--- src/rtl/parking_gate_ctrl_p_if.sv ---
// Sensor / keypad / barrier bundle for the parking gate controller.
// master drives the field inputs, slave is the controller side.
interface parking_gate_ctrl_p_if #(
  parameter int PIN_WIDTH = 8,
  parameter int CNT_W     = 8
);
  logic                 sensor_a;
  logic                 sensor_b;
  logic                 pin_validation;
  logic [PIN_WIDTH-1:0] pin;
  logic                 salida;
  logic                 alarma_pin_incorrecto;
  logic                 alarma_bloqueo;
  logic                 senal_abrir_compuerta;
  logic                 senal_cerrar_compuerta;
  logic                 lleno;
  logic [CNT_W-1:0]     vehiculos;

  modport master (
    output sensor_a, sensor_b, pin_validation,
    output pin, salida,
    input  alarma_pin_incorrecto, alarma_bloqueo,
    input  senal_abrir_compuerta, senal_cerrar_compuerta,
    input  lleno, vehiculos
  );

  modport slave (
    input  sensor_a, sensor_b, pin_validation,
    input  pin, salida,
    output alarma_pin_incorrecto, alarma_bloqueo,
    output senal_abrir_compuerta, senal_cerrar_compuerta,
    output lleno, vehiculos
  );
endinterface

--- src/rtl/parking_gate_ctrl_p.sv ---
// Parking gate controller: PIN check with retries, open timeout,
// occupancy count with full flag and a dual-sensor blocking state.
module parking_gate_ctrl_p #(
  parameter int                 PIN_WIDTH    = 8,
  parameter logic [PIN_WIDTH-1:0] PIN_CODE   = 8'b00111101,
  parameter int                 MAX_TRIES    = 3,
  parameter int                 OPEN_TIMEOUT = 32,
  parameter int                 CAPACITY     = 100,
  parameter int                 CNT_W        = 8
) (
  input logic                   clock,
  input logic                   reset,
  parking_gate_ctrl_p_if.slave  bus
);

  typedef enum logic [2:0] {
    IDLE      = 3'd0,
    WAIT_PIN  = 3'd1,
    OPEN      = 3'd2,
    PIN_ALARM = 3'd3,
    CLOSING   = 3'd4,
    BLOCKED   = 3'd5
  } state_t;

  localparam logic [3:0]       MAX_T   = 4'(MAX_TRIES);
  localparam logic [15:0]      TO_LAST = 16'(OPEN_TIMEOUT - 1);
  localparam logic [CNT_W-1:0] CAP     = CNT_W'(CAPACITY);

  state_t           state_q, state_d;
  state_t           ret_q, ret_d;
  logic [3:0]       fails_q, fails_d;
  logic [15:0]      timer_q, timer_d;
  logic             pin_al_q, pin_al_d;
  logic             blk_q, blk_d;
  logic             abrir_q, abrir_d;
  logic             cerrar_q, cerrar_d;
  logic             lleno_q, lleno_d;
  logic [CNT_W-1:0] veh_q, veh_d;

  logic a, b, ok_pin, bad_pin, both, pass;

  assign a       = bus.sensor_a;
  assign b       = bus.sensor_b;
  assign both    = a & b;
  assign ok_pin  = bus.pin_validation & (bus.pin == PIN_CODE);
  assign bad_pin = bus.pin_validation & (bus.pin != PIN_CODE);

  always_comb begin
    state_d = state_q;
    ret_d   = ret_q;
    fails_d = fails_q;
    timer_d = timer_q;
    pass    = 1'b0;
    if (state_q != BLOCKED && both) begin
      ret_d   = state_q;
      state_d = BLOCKED;
    end else begin
      unique case (state_q)
        IDLE: begin
          if (a & ~b & ~lleno_q) begin
            state_d = WAIT_PIN;
            fails_d = '0;
          end
        end
        WAIT_PIN: begin
          if (ok_pin) begin
            state_d = OPEN;
            fails_d = '0;
            timer_d = '0;
          end else if (bad_pin) begin
            fails_d = fails_q + 4'd1;
            if (fails_q + 4'd1 == MAX_T)
              state_d = PIN_ALARM;
          end else if (~a & ~b) begin
            state_d = IDLE;
          end
        end
        PIN_ALARM: begin
          if (ok_pin) begin
            state_d = OPEN;
            fails_d = '0;
            timer_d = '0;
          end
        end
        OPEN: begin
          timer_d = timer_q + 16'd1;
          if (b & ~a) begin
            state_d = CLOSING;
            pass    = 1'b1;
          end else if (timer_q == TO_LAST) begin
            state_d = CLOSING;
          end
        end
        CLOSING: begin
          if (~b)
            state_d = IDLE;
        end
        BLOCKED: begin
          if (ok_pin) begin
            state_d = ret_q;
            if (ret_q == OPEN)
              timer_d = '0;
          end
        end
        default: state_d = IDLE;
      endcase
    end
  end

  // Registered outputs follow the state being entered on this edge.
  always_comb begin
    abrir_d  = (state_d == OPEN);
    cerrar_d = (state_d == CLOSING);
    blk_d    = (state_d == BLOCKED);
    pin_al_d = (state_d == PIN_ALARM)
             | ((state_d == BLOCKED) & pin_al_q);
  end

  always_comb begin
    veh_d = veh_q;
    if (pass & ~bus.salida) begin
      if (veh_q < CAP)
        veh_d = veh_q + 1'b1;
    end else if (bus.salida & ~pass) begin
      if (veh_q != '0)
        veh_d = veh_q - 1'b1;
    end
    lleno_d = (veh_d == CAP);
  end

  always_ff @(posedge clock) begin
    if (reset) begin
      state_q  <= IDLE;
      ret_q    <= IDLE;
      fails_q  <= '0;
      timer_q  <= '0;
      pin_al_q <= 1'b0;
      blk_q    <= 1'b0;
      abrir_q  <= 1'b0;
      cerrar_q <= 1'b0;
      lleno_q  <= 1'b0;
      veh_q    <= '0;
    end else begin
      state_q  <= state_d;
      ret_q    <= ret_d;
      fails_q  <= fails_d;
      timer_q  <= timer_d;
      pin_al_q <= pin_al_d;
      blk_q    <= blk_d;
      abrir_q  <= abrir_d;
      cerrar_q <= cerrar_d;
      lleno_q  <= lleno_d;
      veh_q    <= veh_d;
    end
  end

  assign bus.alarma_pin_incorrecto  = pin_al_q;
  assign bus.alarma_bloqueo         = blk_q;
  assign bus.senal_abrir_compuerta  = abrir_q;
  assign bus.senal_cerrar_compuerta = cerrar_q;
  assign bus.lleno                  = lleno_q;
  assign bus.vehiculos              = veh_q;

endmodule

--- src/flat_wrapper.sv ---
// flat-port wrapper written by rule: the top's interface ports become plain ports
module parking_gate_ctrl_p_flat 
#(
  parameter int                 PIN_WIDTH    = 8,
  parameter logic [PIN_WIDTH-1:0] PIN_CODE   = 8'b00111101,
  parameter int                 MAX_TRIES    = 3,
  parameter int                 OPEN_TIMEOUT = 32,
  parameter int                 CAPACITY     = 100,
  parameter int                 CNT_W        = 8
)
  (clock, reset, bus_sensor_a, bus_sensor_b, bus_pin_validation, bus_pin, bus_salida, bus_alarma_pin_incorrecto, bus_alarma_bloqueo, bus_senal_abrir_compuerta, bus_senal_cerrar_compuerta, bus_lleno, bus_vehiculos);
  parking_gate_ctrl_p_if #(.PIN_WIDTH(PIN_WIDTH), .CNT_W(CNT_W)) bus_i ();
  input logic clock;
  input logic reset;
  input wire logic [$bits(bus_i.sensor_a)-1:0] bus_sensor_a;
  input wire logic [$bits(bus_i.sensor_b)-1:0] bus_sensor_b;
  input wire logic [$bits(bus_i.pin_validation)-1:0] bus_pin_validation;
  input wire logic [$bits(bus_i.pin)-1:0] bus_pin;
  input wire logic [$bits(bus_i.salida)-1:0] bus_salida;
  output wire logic [$bits(bus_i.alarma_pin_incorrecto)-1:0] bus_alarma_pin_incorrecto;
  output wire logic [$bits(bus_i.alarma_bloqueo)-1:0] bus_alarma_bloqueo;
  output wire logic [$bits(bus_i.senal_abrir_compuerta)-1:0] bus_senal_abrir_compuerta;
  output wire logic [$bits(bus_i.senal_cerrar_compuerta)-1:0] bus_senal_cerrar_compuerta;
  output wire logic [$bits(bus_i.lleno)-1:0] bus_lleno;
  output wire logic [$bits(bus_i.vehiculos)-1:0] bus_vehiculos;
  assign bus_i.sensor_a = bus_sensor_a;
  assign bus_i.sensor_b = bus_sensor_b;
  assign bus_i.pin_validation = bus_pin_validation;
  assign bus_i.pin = bus_pin;
  assign bus_i.salida = bus_salida;
  assign bus_alarma_pin_incorrecto = bus_i.alarma_pin_incorrecto;
  assign bus_alarma_bloqueo = bus_i.alarma_bloqueo;
  assign bus_senal_abrir_compuerta = bus_i.senal_abrir_compuerta;
  assign bus_senal_cerrar_compuerta = bus_i.senal_cerrar_compuerta;
  assign bus_lleno = bus_i.lleno;
  assign bus_vehiculos = bus_i.vehiculos;
  parking_gate_ctrl_p #(.PIN_WIDTH(PIN_WIDTH), .PIN_CODE(PIN_CODE), .MAX_TRIES(MAX_TRIES), .OPEN_TIMEOUT(OPEN_TIMEOUT), .CAPACITY(CAPACITY), .CNT_W(CNT_W)) u_core (.clock(clock), .reset(reset), .bus(bus_i));
endmodule
--- config.mk ---
export PLATFORM = asap7
export DESIGN_NAME = parking_gate_ctrl_p_flat
export DESIGN_NICKNAME = d
export VERILOG_FILES = /design/src/rtl/parking_gate_ctrl_p_if.sv /design/src/rtl/parking_gate_ctrl_p.sv /design/src/flat_wrapper.sv
export SDC_FILE = /design/constraint.sdc
export NUM_CORES = 1
export LEC_CHECK = 0
export ABC_AREA = 1
export BUFFER_PORTS_ARGS = -buffer_cell BUFx3_ASAP7_75t_R
export CAP_MARGIN = 40
export CORE_MARGIN = 1
export CORE_UTILIZATION = 45
export CORNER = TC
export DETAILED_ROUTE_END_ITERATION = 6
export GPL_TIMING_DRIVEN = 0
export PLACE_DENSITY = 0.61
export SYNTH_ARGS = -nofsm -noshare
export SYNTH_HDL_FRONTEND = slang
export SYNTH_SLANG_ARGS = --single-unit
--- constraint.sdc ---
# times in ps, capacitances in fF
create_clock -name clock -period 923 [get_ports clock]
set_clock_uncertainty 5 [all_clocks]
set_input_delay 92.3 -clock clock [delete_from_list [all_inputs] [get_ports clock]]
set_output_delay 92.3 -clock clock [all_outputs]
set_load 0.5 [all_outputs]
# == Word-level counts from Yosys, hierarchy flattened ==
# Index checks and enable logic that the tools add are counted.
# classes
n_reduce_logical,8
n_eq_ne,22
muxes,28
mul,0
shift,0
magnitude_cmp,1
addsub,4
bitwise,17
div,0
# op_table
operator,count
$mux W16,3
$pmux W16 S3,1
$mux W3,11
$mux W8,4
$pmux W3 S6,1
$add A16 B1 Y16 const B,1
$eq A16 B5 Y1 const B,1
$mux W4,4
$eq A3 B2 Y1 const B,5
$eq A3 B3 Y1 const B,4
$pmux W4 S3,1
$and A1 B1 Y1,10
$ne A2 B1 Y1 const B,5
$reduce_and A5 Y1,2
$add A8 B1 Y8 const B,1
$eq A8 B6 Y1 const B,1
$eq A8 B7 Y1 const B,1
$lt A8 B7 Y1 const B,1
$ne A8 B6 Y1 const B,1
$reduce_bool A8 Y1,1
$sub A8 B1 Y8 const B,1
$not A1 Y1,6
$reduce_bool A3 Y1,2
$add A4 B1 Y4 const B,1
9 further kinds,11
# word_totals
latchBits,0
mem_bits_rw,0
romBits,0
out_inout_bits,13
reg_bits,39
mem_count,0

# == Longest topological paths before layout ==
# Gate-level depths: netlist of run 1.
# depth
depth_word,10
ltp_mapped,12

# == Least setup slack after synthesis of run 1 ==
# Ideal clock, no wire load.
# synth_path
path_type,input port to flip-flop
from,input port bus_pin[1]
to,register u_core.timer_q[14]
cell_stages,10
path_buffers,1
setup_time_ps,20.2
required_ps,897.8
arrival_ps,307.8
path_slack_ps,590.1
path_cell_list,INVx1 -> AND3x1 -> NAND3x1 -> NAND2x1 -> INVx1 -> NOR2x2 -> BUFx12f -> AO21x2 -> AO21x1 -> NOR2x2
# synth_via
elab_chain_len,4
word_cells_on_any_way,5
cone_classes,3 x eq/ne; 1 x bitwise; 1 x reduce/logical
# synth_lines
element,line_no,source
from (decl),flat_wrapper.sv:18,input wire logic [$bits(bus_i.pin)-1:0] bus_pin;
$eq A8 B6 Y1 (*),parking_gate_ctrl_p.sv:45,assign ok_pin = bus.pin_validation & (bus.pin == PIN_CODE);
$and A1 B1 Y1 (*),parking_gate_ctrl_p.sv:45,
$ne A2 B1 Y1 (no line),n/a,
$reduce_and A5 Y1 (no line) (*),n/a,
to (signal assigned),parking_gate_ctrl_p.sv:147,timer_q <= timer_d;
to (decl),parking_gate_ctrl_p.sv:32,"logic [15:0] timer_q, timer_d;"
# Mark *: on every way between the ends. The rest lies on a longest branch, timed or not.
# A chain may end at the register's enable or synchronous reset.

# == Worst setup path after layout of run 1 ==
# layout_path
from,register u_core.state_q[0]
to,register u_core.timer_q[13]
# layout_via
elab_chain_len,4
word_cells_on_any_way,14
cone_classes,8 x eq/ne; 1 x mux; 1 x bitwise; 4 x reduce/logical
# layout_lines
element,line_no,source
from (decl),parking_gate_ctrl_p.sv:29,"state_t state_q, state_d;"
from (signal assigned),parking_gate_ctrl_p.sv:144,state_q <= state_d;
"$eq A3 B1 Y1, or another cell as far along",parking_gate_ctrl_p.sv:58,unique case (state_q)
$reduce_or A2 Y1 (no line) / $logic_and A1 B1 Y1 (equally long branches),n/a,
"$ne A2 B1 Y1 (no line), or another cell as far along",n/a,
$reduce_and A5 Y1 (no line),n/a,
# Parallel ways exist; a longest one is shown, timed or not.

==> results.toml, run 1 <==
[detailed_routing]
dr.pass1.iters = 4
dr_wl_m3_um = 325
drc = 0
wl_m2_um = 302
wl_per_cell_um = 1.51
dr.first_iter.drc_count = 51
highest_layer = "M5"
vias_per_cell = 6.09
num_vias = 2718
drt-total-wl_um = 675
ant_nets = 0
wl_m4_um = 24

[cts]
cts_made_buffers = 5
cts_hold_buffers = 0
cts_sinks = 39
insertion_delay_ps = 55
cts_tree = "done"
cts_max_level = 2
clk_pin_slew_ps = 41
clk_path_buf_depth = 2
cts_setup_buffers = 0
ctsResizeCount = 0
cts-root-buf = "BUFx2"

[global_routing]
gr-total-overflow = 0
track_usage = 0.0651
grt_pass1_wl_um = 1150
grt_max_degree = 14
grt_pass1_vias = 2627

[min_path]
hold_path_startpoint = "u_core.bus.alarma_pin_incorrecto$_SDFF_PP0_"
whs_endpoint = "u_core.bus.alarma_pin_incorrecto$_SDFF_PP0_"
hp-class = "flop to flop"
holdPathStages = 1

[layout]
finish.utilization = 0.529
drive_gt1_frac = 0.267
stdcell_area_um2 = 45.9
fillers = 497
n_antenna_cell = 0
area_delta_synth_final_pct = 12.8
nets = 391

[worst_setup_path]
worstPathRequired_ps = 963
crit_fanout = 10
r2r_end = "u_core.timer_q[13]$_SDFFE_PP0P_"
crit_type = "flop to flop"
cp.arrival_ps = 402
r2r_cells = 12
r2r-start = "u_core.state_q[0]$_SDFF_PP0_"
start_kind = "flop"
worstPathCellList = "INVx4, NAND2x2, NOR2x2, INVx2, NAND2x2, NAND3x2, NOR2x2, BUFx12f, AO21x2, INVx3, OAI21x1, NOR2x2"
critPathSlowestCell = "DFFHQNx1"
crit_path_start = "u_core.state_q[0]$_SDFF_PP0_"
crit_top_cell = "NOR2x2"
max_stage_delay_ps = 91
endpoint_kind = "flop"
r2r_slack_ps = 561

[sta]
rsz0062_at_grt = "no"
finalSetupViolations = 0
tns_ps = 0
fin_crit_ps = 362
fin_crit_sh = 0.392
worstMarginPinSlew_ps = 108
maxSlewHeadroom = 0.662
fmax_mhz = 2760
maxSlewViolCount = 0
hold_violations = 0

[placed_design]
gp_congestion = 0.528
postPlaceCellArea_um2 = 45.0
hpwl_um = 540
io_buffers = 26

[synth]
synth_seq_area_share = 0.279
yosys.cell_types.count = 35
synth.largest_area_cell = "DFFHQNx1"
synth_cells = 344
synth.avg_cell_area_um2 = 0.118
netlist_area_um2 = 40.7
yosys-top-cells-area = "DFFHQNx1 (28%), NOR2x1 (12%), NAND2x1 (8.4%)"
synth_top_area_frac = 0.279
synth_fp_nets = 358
yosysWarnings = 1
ys_seq_elements = 39

[power]
leakagePower_nw = 40.1
vdd_drop_max_uv = 825
pwr_density_cell_mw_per_mm2 = 2950

[die]
die_w_um = 11.5
fp.dieH_um = 11.5
io_pins = 27
std_cell_rows = 34
start_util = 0.469
coreArea_um2 = 86.8
dieArea_um2 = 133

[flow_run]
cap_viol_max_count = 0

[outcome]
status = "completed"
how the worst max path moves through the flow:
stage | slack, ps | cells after the start | to
after global placement | 548 | 10 | u_core.fails_q[0]$_SDFFE_PP0P_
final | 561 | 12 | u_core.timer_q[13]$_SDFFE_PP0P_
after floorplan | 590 | 10 | u_core.timer_q[14]$_SDFFE_PP0P_
after detailed placement | 546 | 10 | u_core.fails_q[0]$_SDFFE_PP0P_
after global routing | 545 | 12 | u_core.timer_q[15]$_SDFFE_PP0P_
after CTS | 560 | 12 | u_core.timer_q[13]$_SDFFE_PP0P_
where the power goes:
group	internal (W)	total, W	switching (W)	leakage (nW)
Sequential	0.0000532	0.0000546	0.00000144	8.60
Combinational	0.0000177	0.0000456	0.0000279	30.3
Clock	0.0000172	0.0000355	0.0000184	1.21
final cells by class:
| class | count | area, µm² | area share |
|---|---|---|---|
| plain buffers | 8 | 0.846 | 0.0184 |
| flip-flops and latches | 39 | 11.4 | 0.248 |
| repair buffers | 26 | 2.27 | 0.0495 |
| clock buffers | 6 | 0.802 | 0.0175 |
| clock inverters | 2 | 0.146 | 0.00317 |
| inverters | 57 | 2.71 | 0.0590 |
| well taps | 68 | 1.98 | 0.0432 |
| multi-input cells | 240 | 25.8 | 0.562 |
registers in the layout, summed over array words and instances (netlist names):
| signal | flops |
|---|---|
| u_core.fails_q | 4 |
| u_core.bus.alarma_pin_incorrecto | 1 |
| u_core.bus.lleno | 1 |
| u_core.bus.vehiculos | 8 |
| u_core.ret_q | 3 |
| u_core.state_q | 3 |
| u_core.bus.senal_abrir_compuerta | 1 |
| u_core.timer_q | 16 |
| u_core.bus.senal_cerrar_compuerta | 1 |
| u_core.bus.alarma_bloqueo | 1 |
placed cells by master (no fill, tap or decap), drive strengths merged:
cell and n:
OR2 1, NAND3 12, BUF 40, NAND2 42
AO221 1, INV 59, AND2 12, XNOR2 1
AOI211 2, OA22 1, OR3 6, OA211 2
NOR2 61, OAI21 22, OA21 12, AND3 10
XOR2 4, NOR3 5, AO21 16, OR4 1
DFFHQN 39, AND4 5, AOI21 23, AO32 1
metrics by stage:
step	setup WS [ps]	hold slack (ps)	instances	total power (W)
final	561	45.2	446	0.000136
after global routing	545	42.0	446	0.000140
after CTS	560	44.6	446	0.000137
after detailed placement	546	47.1	438	0.000103
after global placement	548	46.6	438	0.000103
after floorplan	590	45.3	344	0.0000950
synth_stat cells:
library cell / count
NOR3x1: 4
OA21x2: 12
NAND2x1: 39
NOR3x2: 1
AND2x2: 12
NAND3x1: 9
OR4x1: 1
AOI21x1: 23
NOR2x1: 54
BUFx6f: 1
OR3x1: 6
NOR2x2: 7
NAND3x2: 3
OA211x2: 2
AOI211x1: 2
OAI21x1: 22
INVx4: 1
AND3x1: 9
OR2x2: 1
AO21x2: 1
AND3x4: 1
BUFx12f: 1
BUFx2: 6
AND4x1: 5
OA22x2: 1
DFFHQNx1: 39
AO221x1: 1
NAND2x2: 3
XNOR2x2: 1
AO21x1: 15
INVx2: 6
INVx3: 3
INVx1: 47
AO32x1: 1
XOR2x2: 4
layer usage:
metal,GRT usage,vias to the layer above
M6,0,0
M4,0.0152,25
M3,0.130,74
M2,0.150,1457
M1,-,1162
M5,0.0204,0
M7,0,-
cells by family after synthesis:
kind of cell | count (synthesis) | synth area share
DFF | 39 | 0.279
and+or+nand+nor | 155 | 0.396
xor gates and xnor gates | 5 | 0.0197
buffers and inverters | 65 | 0.0874
AOI/OAI and AO/OA | 80 | 0.218
worst max-delay path, delay by kind of cell (launching register included):
kind | cells | cell delay [ps]
buffers and inverters | 4 | 78
DFF | 1 | 91
AOI/OAI and AO/OA | 2 | 50
and+or+nand+nor | 6 | 122
No activity file was read; power rests on OpenSTA's default activity.
==> inputs of run 2 (changes only) <==
--- a/config.mk
+++ b/config.mk
@@ -13,7 +13,7 @@
 export CORNER = TC
 export DETAILED_ROUTE_END_ITERATION = 6
 export GPL_TIMING_DRIVEN = 0
-export PLACE_DENSITY = 0.61
+export PLACE_DENSITY = 0.63
 export SYNTH_ARGS = -nofsm -noshare
 export SYNTH_HDL_FRONTEND = slang
 export SYNTH_SLANG_ARGS = --single-unit
==> constraint.sdc (replaced) <==
# times in ps, capacitances in fF
create_clock -name clock -period 310 [get_ports clock]
set_clock_uncertainty 5 [all_clocks]
set_input_delay 31 -clock clock [delete_from_list [all_inputs] [get_ports clock]]
set_output_delay 31 -clock clock [all_outputs]
set_load 0.5 [all_outputs]
==> run 2 against run 1 <==
Final cell count grew 7.0%. First-iteration DRC count decreased by 53%. Register-to-register slack got worse by 560 ps. The flow now finishes with violations (setup timing). Largest cell class unchanged. Non-clock buffer count is 31 higher. Sequential share of layout area is 1.4 points lower. Final area grew 6.5%. Global-route usage grew 0.43 points. Combinational power increased to 3.2 times the previous value.
==> results.toml, run 2 (same netlist as run 1, synthesis figures left out) <==
[outcome]
status = "finished with violations"
violations = "setup timing"

[detailed_routing]
drc = 0
dr_wl_m3_um = 347
dr.pass1.iters = 2
wl_m2_um = 313
wl_m4_um = 41
vias_per_cell = 6.13
num_vias = 2923
drt-total-wl_um = 726
wl_per_cell_um = 1.52
ant_nets = 0
dr.first_iter.drc_count = 24

[global_routing]
grt_pass1_vias = 2804
gr-total-overflow = 0
grt_pass1_wl_um = 1230
track_usage = 0.0694
grt_max_degree = 13

[worst_setup_path]
crit_type = "flop to flop"
cp.arrival_ps = 357
crit_fanout = 4
start_kind = "flop"
worstPathRequired_ps = 355
endpoint_kind = "flop"

[layout]
area_delta_synth_final_pct = 20.1
largest_reg_flops = 16
top_register = "u_core.timer_q"
nets = 422
layout_common_cells = "NOR2x1 (53), BUFx3 (53), INVx1 (45)"
drive_gt1_frac = 0.342
n_antenna_cell = 0

[sta]
hold_violations = 0
fmax_mhz = 3210
fin_crit_ps = 311
maxSlewViolCount = 0
fin_crit_sh = 1.00
setup_slack_ps = -1.13
finalSetupViolations = 1
tns_ps = -1.13
maxSlewHeadroom = 0.698
worstMarginPinSlew_ps = 96.6
rsz0062_at_grt = "yes"

[cts]
clk_pin_slew_ps = 37
cts-root-buf = "BUFx2"
insertion_delay_ps = 55
cts_made_buffers = 5
cts_sinks = 39
cts_tree = "done"
cts_max_level = 2
clk_path_buf_depth = 2

[die]
start_util = 0.469
coreArea_um2 = 86.8
die_w_um = 11.5
dieArea_um2 = 133
io_pins = 27
fp.dieH_um = 11.5
std_cell_rows = 34

[min_path]
hp-class = "primary input to flop"

[power]
vdd_drop_max_uv = 2490
leakagePower_nw = 45.8
fin_total_pwr_w = 0.000396
pwr_density_cell_mw_per_mm2 = 8110

[flow_run]
cap_viol_max_count = 0

[placed_design]
gp_congestion = 0.534
hpwl_um = 545
io_buffers = 26
[run 2: critical path, stage by stage, from the launching register on]
cell	delay, ps
DFFHQNx2	76
BUFx6f	27
NAND3x2	25
OAI21x1	24
BUFx3	29
XOR2x2	34
NAND2x1	14
NAND3x1	19
NOR2x1	15
NAND3x1	21
NOR3x1	15
[run 2: path summary, 6_finish.rpt]
kind | from | to | slack, ps | depth (start not counted)
setup reg to reg | u_core.state_q[0]$_SDFF_PP0_ | u_core.bus.lleno$_SDFF_PP0_ | -1 | 10
hold / removal | reset | u_core.state_q[0]$_SDFF_PP0_ | 4 | 3
setup / recovery | u_core.state_q[0]$_SDFF_PP0_ | u_core.bus.lleno$_SDFF_PP0_ | -1 | 10
hold reg to reg | u_core.bus.alarma_pin_incorrecto$_SDFF_PP0_ | u_core.bus.alarma_pin_incorrecto$_SDFF_PP0_ | 45 | 1
[run 2: repair_timing]
action | 4_1_cts | 5_1_grt
pin swaps | 9 | 12
endpoints found under the setup margin | 19 | 11
setup buffers | 17 | 13
resized for setup | 7 | 6
hold buffers | 1 | 0
endpoints found under the hold margin | 3 | 0
[run 2: where the power goes]
| part | internal [W] | switching (W) | leakage (nW) |
|---|---|---|---|
| sequential | 0.000158 | 0.00000370 | 8.71 |
| combinational | 0.0000603 | 0.0000864 | 36.2 |
| clock | 0.0000371 | 0.0000504 | 0.861 |
[run 2: metal layers]
metal  part of all wire  GRT usage  up-vias
M1                    -          -     1224
M2                 0.43      0.165     1573
M3                 0.48      0.136      100
M4                0.056     0.0143       26
M5                0.033     0.0216        0
M6                    0          0        0
M7                    0          0        -
[run 2: cell type report]
cell class	instances	area, µm²
fillers	501	37.8
clock buffers	7	0.685
inverters	57	2.77
repair buffers	57	5.12
flip-flops and latches	39	11.4
well taps	68	1.98
clock inverters	1	0.0729
plain buffers	8	0.846
multi-input cells	240	26.0
[run 2: metrics by stage]
| stage | instances | utilization | hold WS (ps) | setup slack [ps] | area [µm²] |
|---|---|---|---|---|---|
| after floorplan | 344 | - | 20.7 | -8.59 | 40.8 |
| after global placement | 438 | 0.519 | 46.4 | -31.4 | 45.0 |
| after detailed placement | 438 | 0.519 | 46.6 | -32.0 | 45.0 |
| after CTS | 464 | 0.548 | 2.23 | 0.150 | 47.6 |
| after global routing | 477 | 0.564 | 1.36 | -11.7 | 48.9 |
| final | 477 | 0.564 | 4.03 | -1.13 | 48.9 |
==> inputs of run 3 (changes only) <==
--- a/config.mk
+++ b/config.mk
@@ -8,7 +8,6 @@
 export ABC_AREA = 1
 export BUFFER_PORTS_ARGS = -buffer_cell BUFx3_ASAP7_75t_R
 export CAP_MARGIN = 40
-export CORE_MARGIN = 1
 export CORE_UTILIZATION = 45
 export CORNER = TC
 export DETAILED_ROUTE_END_ITERATION = 6
==> constraint.sdc (replaced) <==
# times in ps, capacitances in fF
create_clock -name clock -period 310 [get_ports clock]
set_clock_uncertainty 5 [all_clocks]
set_input_delay 15.5 -clock clock [delete_from_list [all_inputs] [get_ports clock]]
set_output_delay 15.5 -clock clock [all_outputs]
set_load 0.5 [all_outputs]
==> run 3 against run 2 <==
The run now ends clean. Sequential share of layout area is essentially flat. Non-clock buffer count grew 1. First-iteration DRC count decreased by 21%. Largest cell class unchanged. Largest power group unchanged.
==> results.toml, run 3 (same netlist as run 1, synthesis figures left out) <==
[outcome]
status = "completed"

[power]
pwr_density_cell_mw_per_mm2 = 8100
vdd_drop_max_uv = 2490
leakagePower_nw = 45.8

[detailed_routing]
num_vias = 2944
wl_m4_um = 40
drc = 0
vias_per_cell = 6.16
wl_per_cell_um = 1.53
dr_wl_m3_um = 352
drt-total-wl_um = 731
ant_nets = 0
highest_layer = "M5"
dr.first_iter.drc_count = 19
dr.pass1.iters = 2
wl_m2_um = 315

[placed_design]
io_buffers = 26
placedCellCount = 438
hpwl_um = 545
gp_congestion = 0.534

[cts]
cts_max_level = 2
cts_tree = "done"
clk_path_buf_depth = 2
insertion_delay_ps = 55
cts-root-buf = "BUFx2"
cts_made_buffers = 5
clk_pin_slew_ps = 37
cts_sinks = 39

[sta]
fin_crit_sh = 0.999
hold_violations = 0
finalSetupViolations = 0
fmax_mhz = 3230
maxSlewHeadroom = 0.698
worstMarginPinSlew_ps = 96.6
timing.hold.ws_ps = 7.77
tns_ps = 0
maxSlewViolCount = 0
fin_crit_ps = 310
rsz0062_at_grt = "yes"

[die]
fp.dieH_um = 11.5
start_util = 0.469
dieArea_um2 = 133
std_cell_rows = 34
coreArea_um2 = 86.8
die_w_um = 11.5
io_pins = 27

[worst_setup_path]
worstPathRequired_ps = 355
start_kind = "flop"
cp.arrival_ps = 355
endpoint_kind = "flop"
crit_type = "flop to flop"
crit_fanout = 4

[layout]
area_delta_synth_final_pct = 20.3
largest_reg_flops = 16
layout_common_cells = "NOR2x1 (53), BUFx3 (53), INVx1 (45)"
finalNonFillerCells = 478
top_register = "u_core.timer_q"
drive_gt1_frac = 0.344
nets = 423
n_antenna_cell = 0

[global_routing]
gr-total-overflow = 0
track_usage = 0.0695
grt_pass1_wl_um = 1230
grt_pass1_vias = 2806
grt_max_degree = 13

[flow_run]
cap_viol_max_count = 0

[min_path]
hp-class = "primary input to flop"
## run 3: changes by cell type in the layout (fill, tap and decap cells not counted), sizes merged
cell,delta
BUF,+1
## run 3: power breakdown
part	internal, W	leakage (nW)	switching [W]
Clock	0.0000371	0.861	0.0000505
Sequential	0.000158	8.71	0.00000371
Combinational	0.0000604	36.3	0.0000864
Total	0.000256	45.8	0.000141
## run 3: path summary, 6_finish.rpt
path	from	to	slack [ps]	depth (start not counted)
setup / recovery	u_core.state_q[0]$_SDFF_PP0_	u_core.bus.lleno$_SDFF_PP0_	0.2	10
hold reg to reg	u_core.bus.alarma_pin_incorrecto$_SDFF_PP0_	u_core.bus.alarma_pin_incorrecto$_SDFF_PP0_	45	1
setup reg to reg	u_core.state_q[0]$_SDFF_PP0_	u_core.bus.lleno$_SDFF_PP0_	0.2	10
hold / removal	reset	u_core.state_q[0]$_SDFF_PP0_	8	4
## run 3: critical path: stages, from the launching register on
cell and delay (ps):
DFFHQNx2 76, BUFx6f 27, NAND3x2 25, OAI21x1 23, BUFx3 29, XOR2x2 34, NAND2x1 14, NAND3x1 19
NOR2x1 15, NAND3x1 21, NOR3x1 15
## run 3: repair_timing
| item | 4_1_cts | 5_1_grt |
|---|---|---|
| gates resized for setup | 7 | 6 |
| setup endpoints to repair | 19 | 11 |
| endpoints found under the hold margin | 5 | 0 |
| setup buffers | 17 | 13 |
| pin swaps | 9 | 12 |
| gates cloned | 0 | 0 |
| hold buffers | 2 | 0 |
## run 3: layout make-up
type	count	area, µm²
multi-input cells	240	26.0
repair buffers	58	5.19
clock buffers	7	0.685
fillers	499	37.8
plain buffers	8	0.846
well taps	68	1.98
clock inverters	1	0.0729
inverters	57	2.77
flip-flops and latches	39	11.4
## run 3: per-layer routing
metal,vias up,GRT usage
M7,-,0
M6,0,0
M5,0,0.0216
M4,26,0.0143
M3,103,0.137
M2,1589,0.165
M1,1226,-
## run 3: through the flow
step / instance area, µm² / power, W / setup WS (ps) / util
final: 49.0 / 0.000397 / 0.162 / 0.565
after global routing: 49.0 / 0.000410 / -11.7 / 0.565
after CTS: 47.6 / 0.000393 / 0.150 / 0.549
after detailed placement: 45.0 / 0.000306 / -32.0 / 0.519
after global placement: 45.0 / 0.000305 / -31.4 / 0.519
after floorplan: 40.8 / 0.000283 / -8.59 / -
